## src/rtl/hazard_pkg.sv

```systemverilog
// Shared types and constants for the pipeline hazard controller.
package hazard_pkg;

  typedef enum logic [1:0] {
    IDLE     = 2'd0,
    MD_BUSY  = 2'd1,
    MEM_WAIT = 2'd2
  } hz_state_e;

  localparam logic [1:0] FWD_RF         = 2'b00;
  localparam logic [1:0] FWD_W          = 2'b01;
  localparam logic [1:0] FWD_M          = 2'b10;
  localparam logic [1:0] RESULTSRC_LOAD = 2'b01;

  // x0 is hard-wired to zero, so a write to it never creates a dependency.
  function automatic logic reg_match(input logic [4:0] rd, input logic [4:0] rs);
    return (rd != 5'd0) && (rd == rs);
  endfunction

endpackage

```

## src/rtl/hazard_fwd_unit.sv

```systemverilog
// Forwarding select for one Execute operand; Memory stage wins over Writeback.
module hazard_fwd_unit
  import hazard_pkg::*;
(
  input  logic [4:0] rs_e,
  input  logic [4:0] rd_m,
  input  logic [4:0] rd_w,
  input  logic       reg_write_m,
  input  logic       reg_write_w,
  output logic [1:0] fwd_sel
);

  always_comb begin
    // NOTE: default assigned first so every path drives fwd_sel and no latch is inferred.
    fwd_sel = FWD_RF;
    if (reg_write_m && reg_match(rd_m, rs_e)) begin
      fwd_sel = FWD_M;
    end else if (reg_write_w && reg_match(rd_w, rs_e)) begin
      fwd_sel = FWD_W;
    end
  end

endmodule

```

## src/rtl/pipeline_hazard_ctrl.sv

```systemverilog
// Hazard/sequencing controller for the 5-stage core: forwarding, stalls, flushes, mul/div and memory waits.
// Define HAZARD_PERF_CNT_EN to add the o_StallCycles / o_FlushCount performance counters.
module pipeline_hazard_ctrl
  import hazard_pkg::*;
#(
  parameter int MULDIV_LATENCY = 4,
  parameter int MEM_TIMEOUT    = 255,
  parameter int CNT_W          = 8
) (
  input  logic        i_Clk,
  input  logic        i_Reset,
  input  logic [4:0]  i_Rs1D,
  input  logic [4:0]  i_Rs2D,
  input  logic [4:0]  i_Rs1E,
  input  logic [4:0]  i_Rs2E,
  input  logic [4:0]  i_RdE,
  input  logic [1:0]  i_ResultSrcE,
  input  logic        i_PCSrcE,
  input  logic        i_MulDivStartE,
  input  logic [4:0]  i_RdM,
  input  logic [4:0]  i_RdW,
  input  logic        i_RegWriteM,
  input  logic        i_RegWriteW,
  input  logic        i_MemReqM,
  input  logic        i_DMemReady,
  output logic [1:0]  o_ForwardAE,
  output logic [1:0]  o_ForwardBE,
  output logic        o_StallF,
  output logic        o_StallD,
  output logic        o_StallE,
  output logic        o_StallM,
  output logic        o_FlushD,
  output logic        o_FlushE,
  output logic        o_FlushM,
  output logic        o_FlushW,
  output logic        o_MulDivDoneE,
`ifdef HAZARD_PERF_CNT_EN
  output logic [31:0] o_StallCycles,
  output logic [31:0] o_FlushCount,
`endif
  output logic        o_MemTimeout
);

  // The start cycle is the first of MULDIV_LATENCY cycles in E, so MD_BUSY counts the rest down to 0.
  localparam logic [CNT_W-1:0] MD_LOAD =
    (MULDIV_LATENCY > 1) ? CNT_W'(MULDIV_LATENCY - 2) : CNT_W'(0);
  localparam logic [CNT_W-1:0] TIMEOUT_CNT = CNT_W'(MEM_TIMEOUT);
  localparam bit               MD_SINGLE   = (MULDIV_LATENCY == 1);

  hz_state_e        state, state_n;
  logic             ret_md, ret_md_n;
  logic [CNT_W-1:0] md_cnt, md_cnt_n;
  logic [CNT_W-1:0] wait_cnt, wait_cnt_n;
  logic             mem_wait, md_active, md_stall, lw_stall, timeout_set;

  hazard_fwd_unit u_fwd_a (
    .rs_e(i_Rs1E), .rd_m(i_RdM), .rd_w(i_RdW),
    .reg_write_m(i_RegWriteM), .reg_write_w(i_RegWriteW), .fwd_sel(o_ForwardAE)
  );

  hazard_fwd_unit u_fwd_b (
    .rs_e(i_Rs2E), .rd_m(i_RdM), .rd_w(i_RdW),
    .reg_write_m(i_RegWriteM), .reg_write_w(i_RegWriteW), .fwd_sel(o_ForwardBE)
  );

  assign mem_wait  = i_MemReqM && !i_DMemReady;
  assign md_active = (state == MD_BUSY) || ((state == MEM_WAIT) && ret_md);
  assign lw_stall  = (i_ResultSrcE == RESULTSRC_LOAD) &&
                     (reg_match(i_RdE, i_Rs1D) || reg_match(i_RdE, i_Rs2D));

  // A memory wait freezes the whole sequencer; the mul/div context is parked in ret_md.
  always_comb begin
    state_n       = state;
    ret_md_n      = 1'b0;
    md_cnt_n      = md_cnt;
    wait_cnt_n    = '0;
    md_stall      = 1'b0;
    o_MulDivDoneE = 1'b0;
    if (mem_wait) begin
      state_n    = MEM_WAIT;
      ret_md_n   = md_active;
      wait_cnt_n = (wait_cnt == TIMEOUT_CNT) ? wait_cnt : wait_cnt + 1'b1;
    end else if (md_active) begin
      if (md_cnt == '0) begin
        o_MulDivDoneE = 1'b1;
        state_n       = IDLE;
      end else begin
        md_stall = 1'b1;
        md_cnt_n = md_cnt - 1'b1;
        state_n  = MD_BUSY;
      end
    end else begin
      state_n = IDLE;
      if (i_MulDivStartE) begin
        if (MD_SINGLE) begin
          o_MulDivDoneE = 1'b1;
        end else begin
          md_stall = 1'b1;
          md_cnt_n = MD_LOAD;
          state_n  = MD_BUSY;
        end
      end
    end
  end

  assign timeout_set = mem_wait && (wait_cnt_n == TIMEOUT_CNT);

  // Priority chain: a stalled stage is never flushed by a lower-priority hazard.
  always_comb begin
    {o_StallF, o_StallD, o_StallE, o_StallM} = '0;
    {o_FlushD, o_FlushE, o_FlushM, o_FlushW} = '0;
    if (mem_wait) begin
      {o_StallF, o_StallD, o_StallE, o_StallM} = '1;
      o_FlushW = 1'b1;
    end else if (md_stall) begin
      {o_StallF, o_StallD, o_StallE} = '1;
      o_FlushM = 1'b1;
    end else if (i_PCSrcE) begin
      o_FlushD = 1'b1;
      o_FlushE = 1'b1;
    end else if (lw_stall) begin
      o_StallF = 1'b1;
      o_StallD = 1'b1;
      o_FlushE = 1'b1;
    end
  end

  always_ff @(posedge i_Clk or negedge i_Reset) begin
    if (!i_Reset) begin
      state        <= IDLE;
      ret_md       <= 1'b0;
      md_cnt       <= '0;
      wait_cnt     <= '0;
      o_MemTimeout <= 1'b0;
    end else begin
      // NOTE: non-blocking assignments so every register samples pre-edge values.
      state    <= state_n;
      ret_md   <= ret_md_n;
      md_cnt   <= md_cnt_n;
      wait_cnt <= wait_cnt_n;
      if (timeout_set) begin
        o_MemTimeout <= 1'b1;
      end
    end
  end

`ifdef HAZARD_PERF_CNT_EN
  always_ff @(posedge i_Clk or negedge i_Reset) begin
    if (!i_Reset) begin
      o_StallCycles <= '0;
      o_FlushCount  <= '0;
    end else begin
      if (o_StallF) begin
        o_StallCycles <= o_StallCycles + 32'd1;
      end
      if (i_PCSrcE && !mem_wait && !md_stall) begin
        o_FlushCount <= o_FlushCount + 32'd1;
      end
    end
  end
`endif

endmodule

```

## config.mk

```make
export PLATFORM = asap7
export DESIGN_NAME = pipeline_hazard_ctrl
export DESIGN_NICKNAME = d
export VERILOG_FILES = /design/src/rtl/hazard_pkg.sv /design/src/rtl/hazard_fwd_unit.sv /design/src/rtl/pipeline_hazard_ctrl.sv
export SDC_FILE = /design/constraint.sdc
export NUM_CORES = 1
export LEC_CHECK = 0
export BUFFER_PORTS_ARGS = -buffer_cell BUFx2_ASAP7_75t_R
export CORE_MARGIN = 0.75
export CORE_UTILIZATION = 56
export CORNER = TC
export DETAILED_ROUTE_END_ITERATION = 6
export PLACE_DENSITY_LB_ADDON = 0.2
export SYNTH_ARGS = -nofsm -noshare
export SYNTH_HDL_FRONTEND = slang
export SYNTH_HIERARCHICAL = 1
export SYNTH_MINIMUM_KEEP_SIZE = 0
export SYNTH_SLANG_ARGS = --single-unit
```

## constraint.sdc

```tcl
# times in ps, capacitances in fF
create_clock -name i_Clk -period 505 [get_ports i_Clk]
set_clock_uncertainty 20 [all_clocks]
set_input_delay 75.75 -clock i_Clk [delete_from_list [all_inputs] [get_ports i_Clk]]
set_output_delay 75.75 -clock i_Clk [all_outputs]
set_load 3 [all_outputs]
```

## asap7_excerpts/config.mk

```make
# Excerpt of asap7/config.mk
# A value set with ?= is a default, which the design's own settings replace.
export DONT_USE_CELLS          = *x1p*_ASAP7* *xp*_ASAP7*
export DONT_USE_CELLS          += SDF* ICG*
export IO_PLACER_H             ?= M4
export IO_PLACER_V             ?= M5
export MIN_ROUTING_LAYER       ?= M2
export MIN_CLK_ROUTING_LAYER   ?= M4
export MAX_ROUTING_LAYER       ?= M7
```

## asap7_excerpts/tech.lef

```lef
# Excerpt of asap7/lef/asap7_tech_1x_201209.lef
LAYER M1
  TYPE ROUTING ;
  DIRECTION VERTICAL ;
  PITCH 0.036 ;
  WIDTH 0.018 ;
END M1
LAYER M2
  TYPE ROUTING ;
  DIRECTION HORIZONTAL ;
  WIDTH 0.018 ;
  PITCH 0.045 0.036 ;
END M2
LAYER M3
  TYPE ROUTING ;
  DIRECTION VERTICAL ;
  PITCH 0.036 ;
  WIDTH 0.018 ;
END M3
LAYER M4
  TYPE ROUTING ;
  DIRECTION HORIZONTAL ;
  PITCH 0.048 ;
  WIDTH 0.024 ;
END M4
LAYER M5
  TYPE ROUTING ;
  DIRECTION VERTICAL ;
  PITCH 0.048 ;
  WIDTH 0.024 ;
END M5
LAYER M6
  TYPE ROUTING ;
  DIRECTION HORIZONTAL ;
  PITCH 0.064 ;
  WIDTH 0.032 ;
END M6
LAYER M7
  TYPE ROUTING ;
  DIRECTION VERTICAL ;
  PITCH 0.064 ;
  WIDTH 0.032 ;
  TYPE ROUTING ;
  DIRECTION VERTICAL ;
END M7
# Excerpt of asap7/lef/asap7sc7p5t_28_R_1x_220121a.lef
SITE asap7sc7p5t
  CLASS CORE ;
  SIZE 0.054 BY 0.270 ;
END asap7sc7p5t
```

## asap7_excerpts/setRC.tcl

```tcl
# Excerpt of asap7/setRC.tcl
# kohm/um and fF/um, for estimates until the routed wires are extracted.
set_layer_rc -layer M2 -resistance 4.62311E-02 -capacitance 1.84542E-01
set_layer_rc -layer M3 -resistance 3.63251E-02 -capacitance 1.53955E-01
set_layer_rc -layer M4 -resistance 2.03083E-02 -capacitance 1.89434E-01
set_layer_rc -layer M5 -resistance 1.93005E-02 -capacitance 1.71593E-01
set_layer_rc -layer M6 -resistance 1.18619E-02 -capacitance 1.76146E-01
set_layer_rc -layer M7 -resistance 1.25311E-02 -capacitance 1.47030E-01
set_wire_rc -signal -resistance 3.23151E-02 -capacitance 1.73323E-01
set_wire_rc -clock -resistance 5.13971E-02 -capacitance 1.44549E-01
```

## asap7_excerpts/cells.lib

```liberty
/* Excerpt of the cell library that the flow read, with its values unchanged. It holds, for a
   selection of cell families, the type with the most instances after synthesis (run 1). It also
   covers part of the worst setup path after synthesis (run 1). Delay tables are given for some arcs
   of that path. Of an arc's conditions, only those that set its delay on the path are kept. Units
   and nominal conditions, the same in each file, are given once. Everything else is left out. */
/* asap7/lib/NLDM/asap7sc7p5t_AO_RVT_TT_nldm_211120.lib.gz */
library (asap7sc7p5t_AO_RVT_TT_nldm_211120) {
  delay_model : table_lookup;
  capacitive_load_unit (1,ff);
  leakage_power_unit : "1pW";
  time_unit : "1ps";
  voltage_unit : "1V";
  input_threshold_pct_fall : 50;
  input_threshold_pct_rise : 50;
  nom_temperature : 25;
  nom_voltage : 0.7;
  output_threshold_pct_fall : 50;
  output_threshold_pct_rise : 50;
  slew_lower_threshold_pct_fall : 10;
  slew_lower_threshold_pct_rise : 10;
  slew_upper_threshold_pct_fall : 90;
  slew_upper_threshold_pct_rise : 90;
  operating_conditions (PVT_0P7V_25C) {
    process : 1;
    temperature : 25;
    voltage : 0.7;
  }
  lu_table_template (delay_template_7x7_x1) {
    variable_1 : input_net_transition;
    variable_2 : total_output_net_capacitance;
  }
  cell (AOI21x1_ASAP7_75t_R) {
    area : 0.11664;
    pin (Y) {
      direction : output;
      function : "(!A1 * !B) + (!A2 * !B)";
      timing () {
        related_pin : "B";
        timing_sense : negative_unate;
        timing_type : combinational;
        when : "(A1 * !A2)";
        cell_rise (delay_template_7x7_x1) {
          index_1 ("5, 10, 20, 40, 80, 160, 320");
          index_2 ("0.36, 0.72, 1.44, 2.88, 5.76, 11.52, 23.04");
          values ( \
            "8.80199, 10.2761, 13.1697, 18.8431, 30.0584, 52.3643, 96.8933", \
            "10.3047, 11.7541, 14.7002, 20.4118, 31.6265, 53.9589, 98.4339", \
            "13.0771, 14.8806, 17.9231, 23.5692, 34.8207, 57.2122, 101.641", \
            "16.8376, 19.17, 23.2923, 30.0869, 41.5055, 63.7484, 108.211", \
            "21.7051, 24.8988, 30.3837, 39.5375, 54.1464, 77.5279, 121.396", \
            "28.1571, 32.4026, 39.7459, 52.1511, 71.3536, 102.296, 149.052", \
            "36.7224, 42.3474, 52.0501, 68.4358, 94.4841, 135.466, 197.9" \
          );
        }
      }
    }
    pin (A1) {
      direction : input;
      capacitance : 1.11252;
      rise_capacitance : 1.09883;
      fall_capacitance : 1.11252;
    }
    pin (A2) {
      direction : input;
      capacitance : 0.963289;
      rise_capacitance : 0.963289;
      fall_capacitance : 0.962465;
    }
    pin (B) {
      direction : input;
      capacitance : 1.13437;
      rise_capacitance : 1.13437;
      fall_capacitance : 1.1324;
    }
  }
}
/* asap7/lib/NLDM/asap7sc7p5t_INVBUF_RVT_TT_nldm_220122.lib.gz */
library (asap7sc7p5t_INVBUF_RVT_TT_nldm_211120) {
  lu_table_template (delay_template_7x7_x1) {
    variable_1 : input_net_transition;
    variable_2 : total_output_net_capacitance;
  }
  cell (BUFx2_ASAP7_75t_R) {
    area : 0.0729;
    pin (Y) {
      direction : output;
      function : "A";
      timing () {
        related_pin : "A";
        timing_sense : positive_unate;
        timing_type : combinational;
        cell_fall (delay_template_7x7_x1) {
          index_1 ("5, 10, 20, 40, 80, 160, 320");
          index_2 ("1.44, 2.88, 5.76, 11.52, 23.04, 46.08, 92.16");
          values ( \
            "18.469, 21.5177, 26.7805, 36.4587, 55.2937, 92.8053, 167.651", \
            "20.1543, 23.2247, 28.4881, 38.1668, 57.0363, 94.5265, 169.396", \
            "23.8343, 26.8191, 32.0155, 41.7962, 60.6564, 98.2173, 173.081", \
            "30.2713, 33.4216, 38.7057, 48.4234, 67.1997, 104.667, 179.54", \
            "39.1506, 42.5447, 48.1008, 57.9234, 76.8625, 114.324, 189.127", \
            "51.4428, 55.2048, 61.1634, 71.2342, 90.1515, 127.804, 202.553", \
            "67.8243, 72.1925, 78.8022, 89.4095, 108.375, 145.638, 220.33" \
          );
        }
      }
    }
    pin (A) {
      direction : input;
      capacitance : 0.534279;
      rise_capacitance : 0.534279;
      fall_capacitance : 0.53423;
    }
  }
  cell (INVx1_ASAP7_75t_R) {
    area : 0.04374;
    leakage_power () {
      value : 51.1588;
    }
    pin (Y) {
      direction : output;
      function : "!A";
    }
    pin (A) {
      direction : input;
      capacitance : 0.619928;
      rise_capacitance : 0.619928;
      fall_capacitance : 0.619647;
    }
  }
}
/* asap7/lib/NLDM/asap7sc7p5t_OA_RVT_TT_nldm_211120.lib.gz */
library (asap7sc7p5t_OA_RVT_TT_nldm_211120) {
  lu_table_template (delay_template_7x7_x1) {
    variable_1 : input_net_transition;
    variable_2 : total_output_net_capacitance;
  }
  cell (OAI21x1_ASAP7_75t_R) {
    area : 0.11664;
    pin (Y) {
      direction : output;
      function : "(!A1 * !A2) + (!B)";
      timing () {
        related_pin : "B";
        timing_sense : negative_unate;
        timing_type : combinational;
        when : "(!A1 * A2)";
        cell_fall (delay_template_7x7_x1) {
          index_1 ("5, 10, 20, 40, 80, 160, 320");
          index_2 ("0.72, 1.44, 2.88, 5.76, 11.52, 23.04, 46.08");
          values ( \
            "8.22744, 10.3949, 14.5718, 22.8155, 39.2879, 71.8663, 137.19", \
            "9.81541, 11.8825, 16.1018, 24.424, 40.7615, 73.4679, 138.733", \
            "12.418, 15.0063, 19.373, 27.5656, 44.0847, 76.5652, 142.019", \
            "15.9785, 19.4435, 25.0625, 34.3845, 50.7779, 83.1818, 148.368", \
            "20.6534, 25.3402, 32.9824, 45.1841, 64.108, 96.8758, 162.109", \
            "26.772, 32.9743, 43.1117, 59.5788, 85.2036, 123.983, 189.428", \
            "34.6669, 42.8067, 56.4126, 78.2367, 112.787, 164.733, 242.815" \
          );
        }
      }
    }
    pin (A1) {
      direction : input;
      capacitance : 1.1124;
      rise_capacitance : 1.1124;
      fall_capacitance : 1.09705;
    }
    pin (A2) {
      direction : input;
      capacitance : 0.952497;
      rise_capacitance : 0.952497;
      fall_capacitance : 0.952422;
    }
    pin (B) {
      direction : input;
      capacitance : 1.25069;
      rise_capacitance : 1.24855;
      fall_capacitance : 1.25069;
    }
  }
}
/* asap7/lib/NLDM/asap7sc7p5t_SEQ_RVT_TT_nldm_220123.lib */
library (asap7sc7p5t_SEQ_RVT_TT_nldm_220123) {
  cell (DFFASRHQNx1_ASAP7_75t_R) {
    area : 0.37908;
    leakage_power () {
      value : 288.555;
    }
    pin (QN) {
      direction : output;
      function : "IQN";
    }
    pin (CLK) {
      direction : input;
      capacitance : 0.462899;
      rise_capacitance : 0.462899;
      fall_capacitance : 0.461096;
    }
    pin (D) {
      direction : input;
      capacitance : 0.561679;
      rise_capacitance : 0.561679;
      fall_capacitance : 0.558755;
    }
    pin (RESETN) {
      direction : input;
      capacitance : 0.73979;
      rise_capacitance : 0.73979;
      fall_capacitance : 0.737324;
    }
    pin (SETN) {
      direction : input;
      capacitance : 1.07945;
      rise_capacitance : 1.07724;
      fall_capacitance : 1.07945;
    }
    ff (IQN,IQNN) {
      clear : "!SETN";
      clocked_on : "CLK";
      next_state : "!D";
      preset : "!RESETN";
    }
  }
}
/* asap7/lib/NLDM/asap7sc7p5t_SIMPLE_RVT_TT_nldm_211120.lib.gz */
library (asap7sc7p5t_SIMPLE_RVT_TT_nldm_211120) {
  cell (AND2x2_ASAP7_75t_R) {
    area : 0.08748;
    leakage_power () {
      value : 149.786;
    }
    pin (Y) {
      direction : output;
      function : "(A * B)";
    }
    pin (A) {
      direction : input;
      capacitance : 0.483326;
      rise_capacitance : 0.483326;
      fall_capacitance : 0.470103;
    }
    pin (B) {
      direction : input;
      capacitance : 0.526322;
      rise_capacitance : 0.526025;
      fall_capacitance : 0.526322;
    }
  }
  cell (NAND2x1_ASAP7_75t_R) {
    area : 0.08748;
    leakage_power () {
      value : 91.2355;
    }
    pin (Y) {
      direction : output;
      function : "(!A) + (!B)";
    }
    pin (A) {
      direction : input;
      capacitance : 0.990183;
      rise_capacitance : 0.990183;
      fall_capacitance : 0.953971;
    }
    pin (B) {
      direction : input;
      capacitance : 0.990331;
      rise_capacitance : 0.988843;
      fall_capacitance : 0.990331;
    }
  }
}
```

Cells and area after synthesis (run 1), for the excerpt's cell types
Cells by type: DFFASRHQNx1 (count 20, total area 7.582 µm²); INVx1 (count 17, total area 0.744 µm²); NAND2x1 (count 16, total area 1.400 µm²); AND2x2 (count 12, total area 1.050 µm²); AOI21x1 (count 6, total area 0.700 µm²); OAI21x1 (count 3, total area 0.350 µm²); BUFx2 (count 3, total area 0.219 µm²); other types (26) (count 96, total area 12.233 µm²); all cells (count 173, total area 24.276 µm²).

Slew, load and delay along the worst setup path after synthesis (run 1)
Ideal clock, no wire load.

Path type: input -> output. Arrival at the input port: 75.8 ps.

Arcs: INVx1 (arc A -> Y, edge in and out rise -> fall, slew at the input 0.0 ps, fanout 1, load capacitance 0.99 fF, arc delay 5.2 ps, arrival at the output 80.9 ps); NAND2x1 (arc B -> Y, edge in and out fall -> rise, slew at the input 7.7 ps, fanout 7, load capacitance 7.22 fF, arc delay 35.6 ps, arrival at the output 116.5 ps); INVx1 (arc A -> Y, edge in and out rise -> fall, slew at the input 69.9 ps, fanout 2, load capacitance 1.67 fF, arc delay 23.6 ps, arrival at the output 140.1 ps); BUFx2 (arc A -> Y, edge in and out fall -> fall, slew at the input 26.6 ps, fanout 12, load capacitance 9.19 fF, arc delay 40.0 ps, arrival at the output 180.1 ps); AOI21x1 (arc B -> Y, edge in and out fall -> rise, slew at the input 35.0 ps, fanout 4, load capacitance 2.88 fF, arc delay 28.5 ps, arrival at the output 208.6 ps); OAI21x1 (arc B -> Y, edge in and out rise -> fall, slew at the input 36.3 ps, fanout 2, load capacitance 3.53 fF, arc delay 26.1 ps, arrival at the output 234.7 ps); BUFx2 (arc A -> Y, edge in and out fall -> fall, slew at the input 32.0 ps, fanout 1, load capacitance 3.00 fF, arc delay 31.0 ps, arrival at the output 265.7 ps).

Arrival time: 265.7 ps. Data required time: 409.2 ps. Setup slack: 143.6 ps.

==> run metrics, run 1 <==
status complete, no violations; root buf cell BUFx2; MaxCap Viol Count 0; Primary FF master, synth DFFASRHQNx1; Clock Latency Late Sink 47 ps; YS warnings 34; # Post-CTS Setup Buffers 0; final period utilization 85.0%; Placeable Area 42.3 um2; Netlist cell types 33; critical-path cell list AND4x2 > NAND2x1 > AO21x1 > AOI21x1 > AND2x2 > BUFx2; post-route ant nets 0; row count 24; Hold Path Class in -> async; simple-gate portion of the synthesized area 28.9%; Die Wd 8.08 um; CTS buffer count 3; Via density 6.05; worst setup path class reg -> out; DR DRC count 0; vias in the first global route 1851; P per Cell Area 5440 mW/mm2; clk sink count 20; router iterations before antenna repair 4; adder-cell share of the synthesized area 0%; Peak Freq 2.33 GHz; layout net count 296; # diodes 0; post-synthesis xor/xnor area fraction 18.2%; compound-gate portion of the synthesized area 16.7%; Power Total 167 uW; Resize count post-CTS 0; arrival time worst endpoint 334 ps; Reg clk slew, reported paths 35 ps; RePlAce Congestion 0.539; final hold vios 0; input/output buffers 58; slowest CP cell DFFASRHQNx1; TritonCTS clock tree built; final core area utilization 72.7%; endpoints failing setup 0; largest family of logic cells by synthesized area simple AND/OR/NAND/NOR gates; Total GRT Usage 8.65%; die height 8.08 um; final WL 439 um; sequential element share of the synthesized area 31.2%; gr ovfl total 0; dpl hpwl 373 um; VDD IR-drop max 1.44 mV; Worst Path Required 409 ps; Commonest cells post-synth 20 x DFFASRHQNx1, 17 x INVx1, 16 x NAND2x1; worst reg-to-reg setup slack 199 ps; Yosys top cell area share 31.2%; Max H-tree Level 1; Syn Inst Count 173; Area contributors post-synth DFFASRHQNx1 31%, XNOR2x2 7.3%, XOR2x2 6.6%; share of post-route cells with drive strength above 1 49.2%; Starting DRT DRC Count 24; Slew HR 70.4%; slowest stage delay, CP 84 ps; Tmin final 429 ps; worst slew pin tran 94.6 ps; via count 1803; most common cell in the netlist DFFASRHQNx1; first-pass GRT wire length 752 um; RSZ-0062 raised after global routing no; Yosys reg bits 20; Post-Syn Area per Cell 0.140 um2; Netlist Area Pre-Place 24.3 um2; CP Launch Type register; Worst Path Max Fanout 10; I/O Pins 59; DIE AREA 65.4 um2; clk buf depth 2; Slew Viols, Final 0; setup TNS 0 ps; Leakage 21.8 nW; ys async rst share 100%; Starting Density 57.3%; Area Overhead vs Synth 26.7%; Yosys top cell by area DFFASRHQNx1; Hold-fix buffers, CTS 0; routed len/inst 1.47 um; CP endpoint kind output pin; largest net degree at the start of global routing 21
## where the power goes
| group | leakage, nW | switching, mW | total, mW | internal [mW] |
|---|---|---|---|---|
| logic | 18.3 | 0.0411 | 0.0839 | 0.0428 |
| clock network | 0.443 | 0.0144 | 0.0272 | 0.0128 |
| registers | 3.02 | 0.0105 | 0.0562 | 0.0457 |
## final timing paths
| kind | start | endpoint | cells after the start |
|---|---|---|---|
| worst max-delay path | md_cnt[0] | o_FlushD | 6 |
| worst min register to register | md_cnt[6] | md_cnt[6] | 1 |
| min in group i_Clk | md_cnt[6] | md_cnt[6] | 1 |
| worst max register to register | md_cnt[0] | md_cnt[6] | 5 |
| worst min-delay path | i_Reset | wait_cnt[1] | 1 |
| max in group asynchronous | i_Reset | md_cnt[1] | 1 |
## cells by family after synthesis
family                    count (synthesis)
AOI/OAI and AO/OA                        36
other                                     1
buffers and inverters                    22
and+or+nand+nor                          67
xor gates and xnor gates                 27
DFF                                      20
## worst max-delay path: cells and delay by family, from the launching register on
family / cells / cell delay, ps
simple gates: 3 / 95
flops: 1 / 84
compound gates: 2 / 83
buf+inv: 1 / 23
## final cells by class
type | count | area (um2)
multi-input combinational | 130 | 15.5
fill | 238 | 11.6
sequential | 20 | 7.58
timing repair buffer | 58 | 4.23
tap | 48 | 1.40
tie | 20 | 0.875
inverter | 18 | 0.802
clock buffer | 4 | 0.394
## flip-flops by register name (all words and copies together), names as in the netlist
| name | flops |
|---|---|
| md_cnt | 8 |
| o_MemTimeout | 1 |
| ret_md | 1 |
| state | 2 |
| wait_cnt | 8 |
## cells in the final DEF, fill, tap and decap left out
cell         count
OAI22x1          4
OA211x2          8
AO21x1           9
AND2x2          12
XNOR2x1          6
OR2x2            2
NOR2x1           5
AND5x1           2
AND4x2           4
XOR2x2          10
AO221x1          1
INVx2            1
OA22x2           1
BUFx2           61
AO21x2           1
AND3x1           6
OR4x2            3
AOI21x1          6
OR3x1            4
DFFASRHQNx1     20
OA21x2           3
TIEHIx1         20
XNOR2x2         11
AND5x2           2
INVx1           17
NOR2x2           2
OAI21x1          3
NAND2x1         16
AND4x1           2
OR4x1            3
BUFx8            1
NAND3x2          1
OR5x1            3
## stage by stage
stage | cell area (um2) | setup slack [ps] | std cells | hold slack [ps]
2_1_floorplan | 25.1 | 144 | 192 | 34.6
3_3_place_gp | 30.4 | 106 | 294 | 39.6
3_5_place_dp | 30.4 | 104 | 294 | 39.6
4_1_cts | 30.8 | 76.5 | 298 | 14.3
5_1_grt | 30.8 | 65.7 | 298 | 12.8
6_report | 30.8 | 75.7 | 298 | 13.0
## layer usage
layer / GRT usage [%] / up-vias / wire (um)
M1: - / 726 / -
M2: 18.4 / 946 / 168
M3: 17.2 / 106 / 211
M4: 2.96 / 25 / 40
M5: 3.59 / 0 / 20
M6: 0 / 0 / 0
M7: 0 / - / 0
Note: power is estimated with default switching activity, not from simulation.
==> inputs of run 2 (changes only) <==
clock period = 550 ps   (was 505 ps; I/O delays follow)
==> run metrics, run 2 (synthesis results as in run 1) <==
status complete, no violations; arrival time worst endpoint 331 ps; vias in the first global route 1847; M3 usage 17.0%; input/output buffers 58; CP Launch Type register; Resize count post-CTS 0; GRT M4 Usage 2.65%; # diodes 0; CP endpoint kind output pin; most common cell after layout, fill and taps aside BUFx2; setup TNS 0 ps; clk sink count 20; slowest CP cell DFFASRHQNx1; Fin Hold WS 20.1 ps; routed len/inst 1.42 um; filler instances 242; RePlAce Congestion 0.534; final period utilization 78.8%; Max H-tree Level 1; Hold-fix buffers, CTS 0; MaxCap Viol Count 0; final std cells w/o fill 298; final hold vios 0; multi-input logic area 15.5 um2; DR DRC count 0; Reg clk slew, reported paths 33 ps; Worst Path Required 448 ps; largest net degree at the start of global routing 21; post-route ant nets 0; slowest stage delay, CP 85 ps; final WL 424 um; Total GRT Usage 8.42%; Clock Latency Late Sink 46 ps; Placeable Area 42.3 um2; dpl hpwl 368 um; worst slew pin tran 95.2 ps; Area Overhead vs Synth 26.7%; I/O Pins 59; DIE AREA 65.4 um2; Die Wd 8.08 um; Via density 6.10; M3 WL 201 um; Power Total 153 uW; Leakage 21.8 nW; Largest regs md_cnt x8, wait_cnt x8, state x2; endpoints failing setup 0; M2 wire length 160 um; first-pass GRT wire length 728 um; VDD IR-drop max 1.37 mV; share of post-route cells with drive strength above 1 49.2%; Tmin final 433 ps; P per Cell Area 4970 mW/mm2; dpl cells 294; via count 1817; die height 8.08 um; RSZ-0062 raised after global routing no; TritonCTS clock tree built; Starting Density 57.3%; layout net count 296; GR peak layer M2; router iterations before antenna repair 2; gr ovfl total 0; final core area utilization 72.7%; Starting DRT DRC Count 25; # Post-CTS Setup Buffers 0; row count 24; grt M2 use 17.4%; Slew Viols, Final 0; critical-path cell list AND4x2 > NAND2x1 > AO21x1 > AOI21x1 > AND2x2 > BUFx2; Worst Path Max Fanout 10; M4 wire len 38 um; Peak Freq 2.31 GHz; worst setup path class reg -> out; CTS buffer count 3; clk buf depth 2; root buf cell BUFx2; register area 7.58 um2; Hold Path Class in -> async; Slew HR 70.2%; commonest non-fill, non-tap cells in the layout 61 x BUFx2, 20 x DFFASRHQNx1, 20 x TIEHIx1
run 2: cell counts in the layout (fill, tap and decap cells not counted):
Identical to the previous run, type by type.
run 2: worst max-delay path: cells and delay by family (launching register included):
kind	cells	cell delay, ps
simple gates	3	94
buf+inv	1	22
flops	1	85
compound gates	2	81
run 2: metrics by stage:
step / cell area, um2 / setup slack (ps)
2_1_floorplan: 25.1 / 175
3_3_place_gp: 30.4 / 138
3_5_place_dp: 30.4 / 134
4_1_cts: 30.8 / 116
5_1_grt: 30.8 / 106
6_report: 30.8 / 117
run 2: final cells by class:
type | count | share of cell area (%)
well taps | 48 | 4.55
tie cells | 20 | 2.84
flip-flops and latches | 20 | 24.6
multi-input cells | 130 | 50.3
repair buffers | 58 | 13.7
clock buffers | 4 | 1.28
inverters | 18 | 2.61
run 2: routing by layer:
| layer | up-vias | share of wire (%) |
|---|---|---|
| M6 | 0 | 0 |
| M5 | 0 | 5.4 |
| M4 | 24 | 9.0 |
| M1 | 727 | - |
| M2 | 960 | 38 |
| M3 | 106 | 47 |
| M7 | - | 0 |
run 2: final timing paths:
check	startpoint	cells past startpoint	slack (ps)	to
setup / recovery	md_cnt[0]	6	117	o_FlushD
hold / removal	i_Reset	1	20	wait_cnt[1]
setup reg to reg	md_cnt[0]	5	241	md_cnt[6]
hold reg to reg	md_cnt[6]	1	38	md_cnt[6]
max in group asynchronous	i_Reset	1	465	md_cnt[1]
min in group i_Clk	md_cnt[6]	1	38	md_cnt[6]
run 2: report_power, final:
part	internal, mW	switching [mW]	total (mW)
clock network	0.0117	0.0126	0.0243
logic	0.0393	0.0375	0.0768
registers	0.0420	0.00988	0.0518
==> inputs of run 3 (changes only) <==
CORE_UTILIZATION = 53   (was 56)
clock period = 415 ps   (was 550 ps; I/O delays follow)
==> run metrics, run 3 (synthesis results as in run 1) <==
status complete, no violations; Peak Freq 2.49 GHz; vias in the first global route 1810; Starting DRT DRC Count 28; Slew HR 70.9%; row count 24; M4 wire len 51 um; Starting Density 55.5%; Leakage 22.2 nW; dpl hpwl 371 um; VDD IR-drop max 2.20 mV; Total GRT Usage 8.27%; Clk pwr share 15.7%; Reg clk slew, reported paths 33 ps; clk sink count 20; critical-path cell list AND4x2 > NAND2x1 > AO21x1 > AOI21x1 > AND2x2 > BUFx2; die height 8.27 um; most common cell after layout, fill and taps aside BUFx2; input/output buffers 58; I/O Pins 59; layout net count 300; root buf cell BUFx2; DIE AREA 68.3 um2; largest net degree at the start of global routing 21; final hold vios 0; Worst Path Required 333 ps; via count 1850; CP endpoint kind output pin; TritonCTS clock tree built; # diodes 0; R2R depth 5; Area Overhead vs Synth 28.1%; Clock Latency Late Sink 46 ps; CP Launch Type register; endpoints failing setup 0; max layer used M5; final WL 437 um; Tmin final 401 ps; RSZ-0062 raised after global routing no; worst slew pin tran 93.3 ps; share of power burned in registers 32.4%; Worst path depth 6; Worst Path Max Fanout 10; RePlAce Congestion 0.535; M2 wire length 165 um; Sw Ratio 39.0%; MaxCap Viol Count 0; final std cells w/o fill 302; logic gate share of total power 51.9%; M3 WL 203 um; delay-heaviest family, CP simple AND/OR/NAND/NOR gates; router iterations before antenna repair 3; slowest stage delay, CP 74 ps; Slew Viols, Final 0; Via density 6.13; Buffers & Inverters on Critical Path 1; slowest CP cell DFFASRHQNx1; Placeable Area 43.7 um2; arrival time worst endpoint 319 ps; gr ovfl total 0; internal power 127 uW; first-pass GRT wire length 727 um; P per Cell Area 6690 mW/mm2; DR DRC count 0; dpl cells 295; Fin Hold WS 14.8 ps; Max H-tree Level 1; worst setup path class reg -> out; sw power 81.1 uW; slack of the critical path 13.7 ps; Post-Place Setup Slack 58.6 ps; Die Wd 8.27 um; Hold Path Class in -> async; setup TNS 0 ps; CTS buffer count 3; share of post-route cells with drive strength above 1 50.0%; Power Total 208 uW; final period utilization 96.7%; clk buf depth 2; post-route ant nets 0; routed len/inst 1.45 um; commonest non-fill, non-tap cells in the layout 62 x BUFx2, 20 x DFFASRHQNx1, 20 x TIEHIx1; Largest regs md_cnt x8, wait_cnt x8, state x2
-- run 3: cell types whose count changed in the layout (fill, tap and decap cells not counted), sizes merged --
cell | previous run | this run
BUF | 62 | 66
-- run 3: area by class of cell --
class,instances,area (um2)
Clock buffer,4,0.394
Multi-Input combinational cell,130,15.5
Tap cell,48,1.40
Inverter,18,0.802
Fill cell,244,12.6
Sequential cell,20,7.58
Tie cell,20,0.875
Timing Repair Buffer,62,4.56
-- run 3: final timing paths --
path	to	slack (ps)	start
min in group i_Clk	md_cnt[7]	38	md_cnt[7]
worst max register to register	o_MemTimeout	117	wait_cnt[0]
worst min register to register	md_cnt[7]	38	md_cnt[7]
worst max-delay path	o_FlushD	14	md_cnt[0]
max in group asynchronous	md_cnt[6]	332	i_Reset
worst min-delay path	wait_cnt[3]	15	i_Reset
-- run 3: power groups by stage --
stage | combinational (mW) | sequential [mW] | clock, mW
final | 0.108 | 0.0675 | 0.0326
after global routing | 0.113 | 0.0681 | 0.0350
after CTS | 0.103 | 0.0686 | 0.0329
after detailed placement | 0.102 | 0.0702 | 0
after global placement | 0.102 | 0.0699 | 0
after floorplan | 0.0823 | 0.0685 | 0
-- run 3: routing by layer --
metal	vias up	track usage [%]
M1	737	-
M2	967	17.5
M3	129	16.0
M4	17	3.57
M5	0	3.30
M6	0	0
M7	-	0
-- run 3: timing repair --
| item | CTS | global route |
|---|---|---|
| setup buffers | 0 | 2 |
| setup endpoints to repair | 0 | 5 |
| hold buffers | 0 | 1 |
| hold endpoints to repair | 0 | 5 |
| resized for setup | 0 | 0 |
-- run 3: through the flow --
| stage | utilization [%] | area, um2 |
|---|---|---|
| floorplan | - | 25.1 |
| global placement | 69.6 | 30.5 |
| detailed placement | 69.6 | 30.5 |
| CTS | 70.5 | 30.9 |
| global route | 71.1 | 31.1 |
| finish | 71.1 | 31.1 |
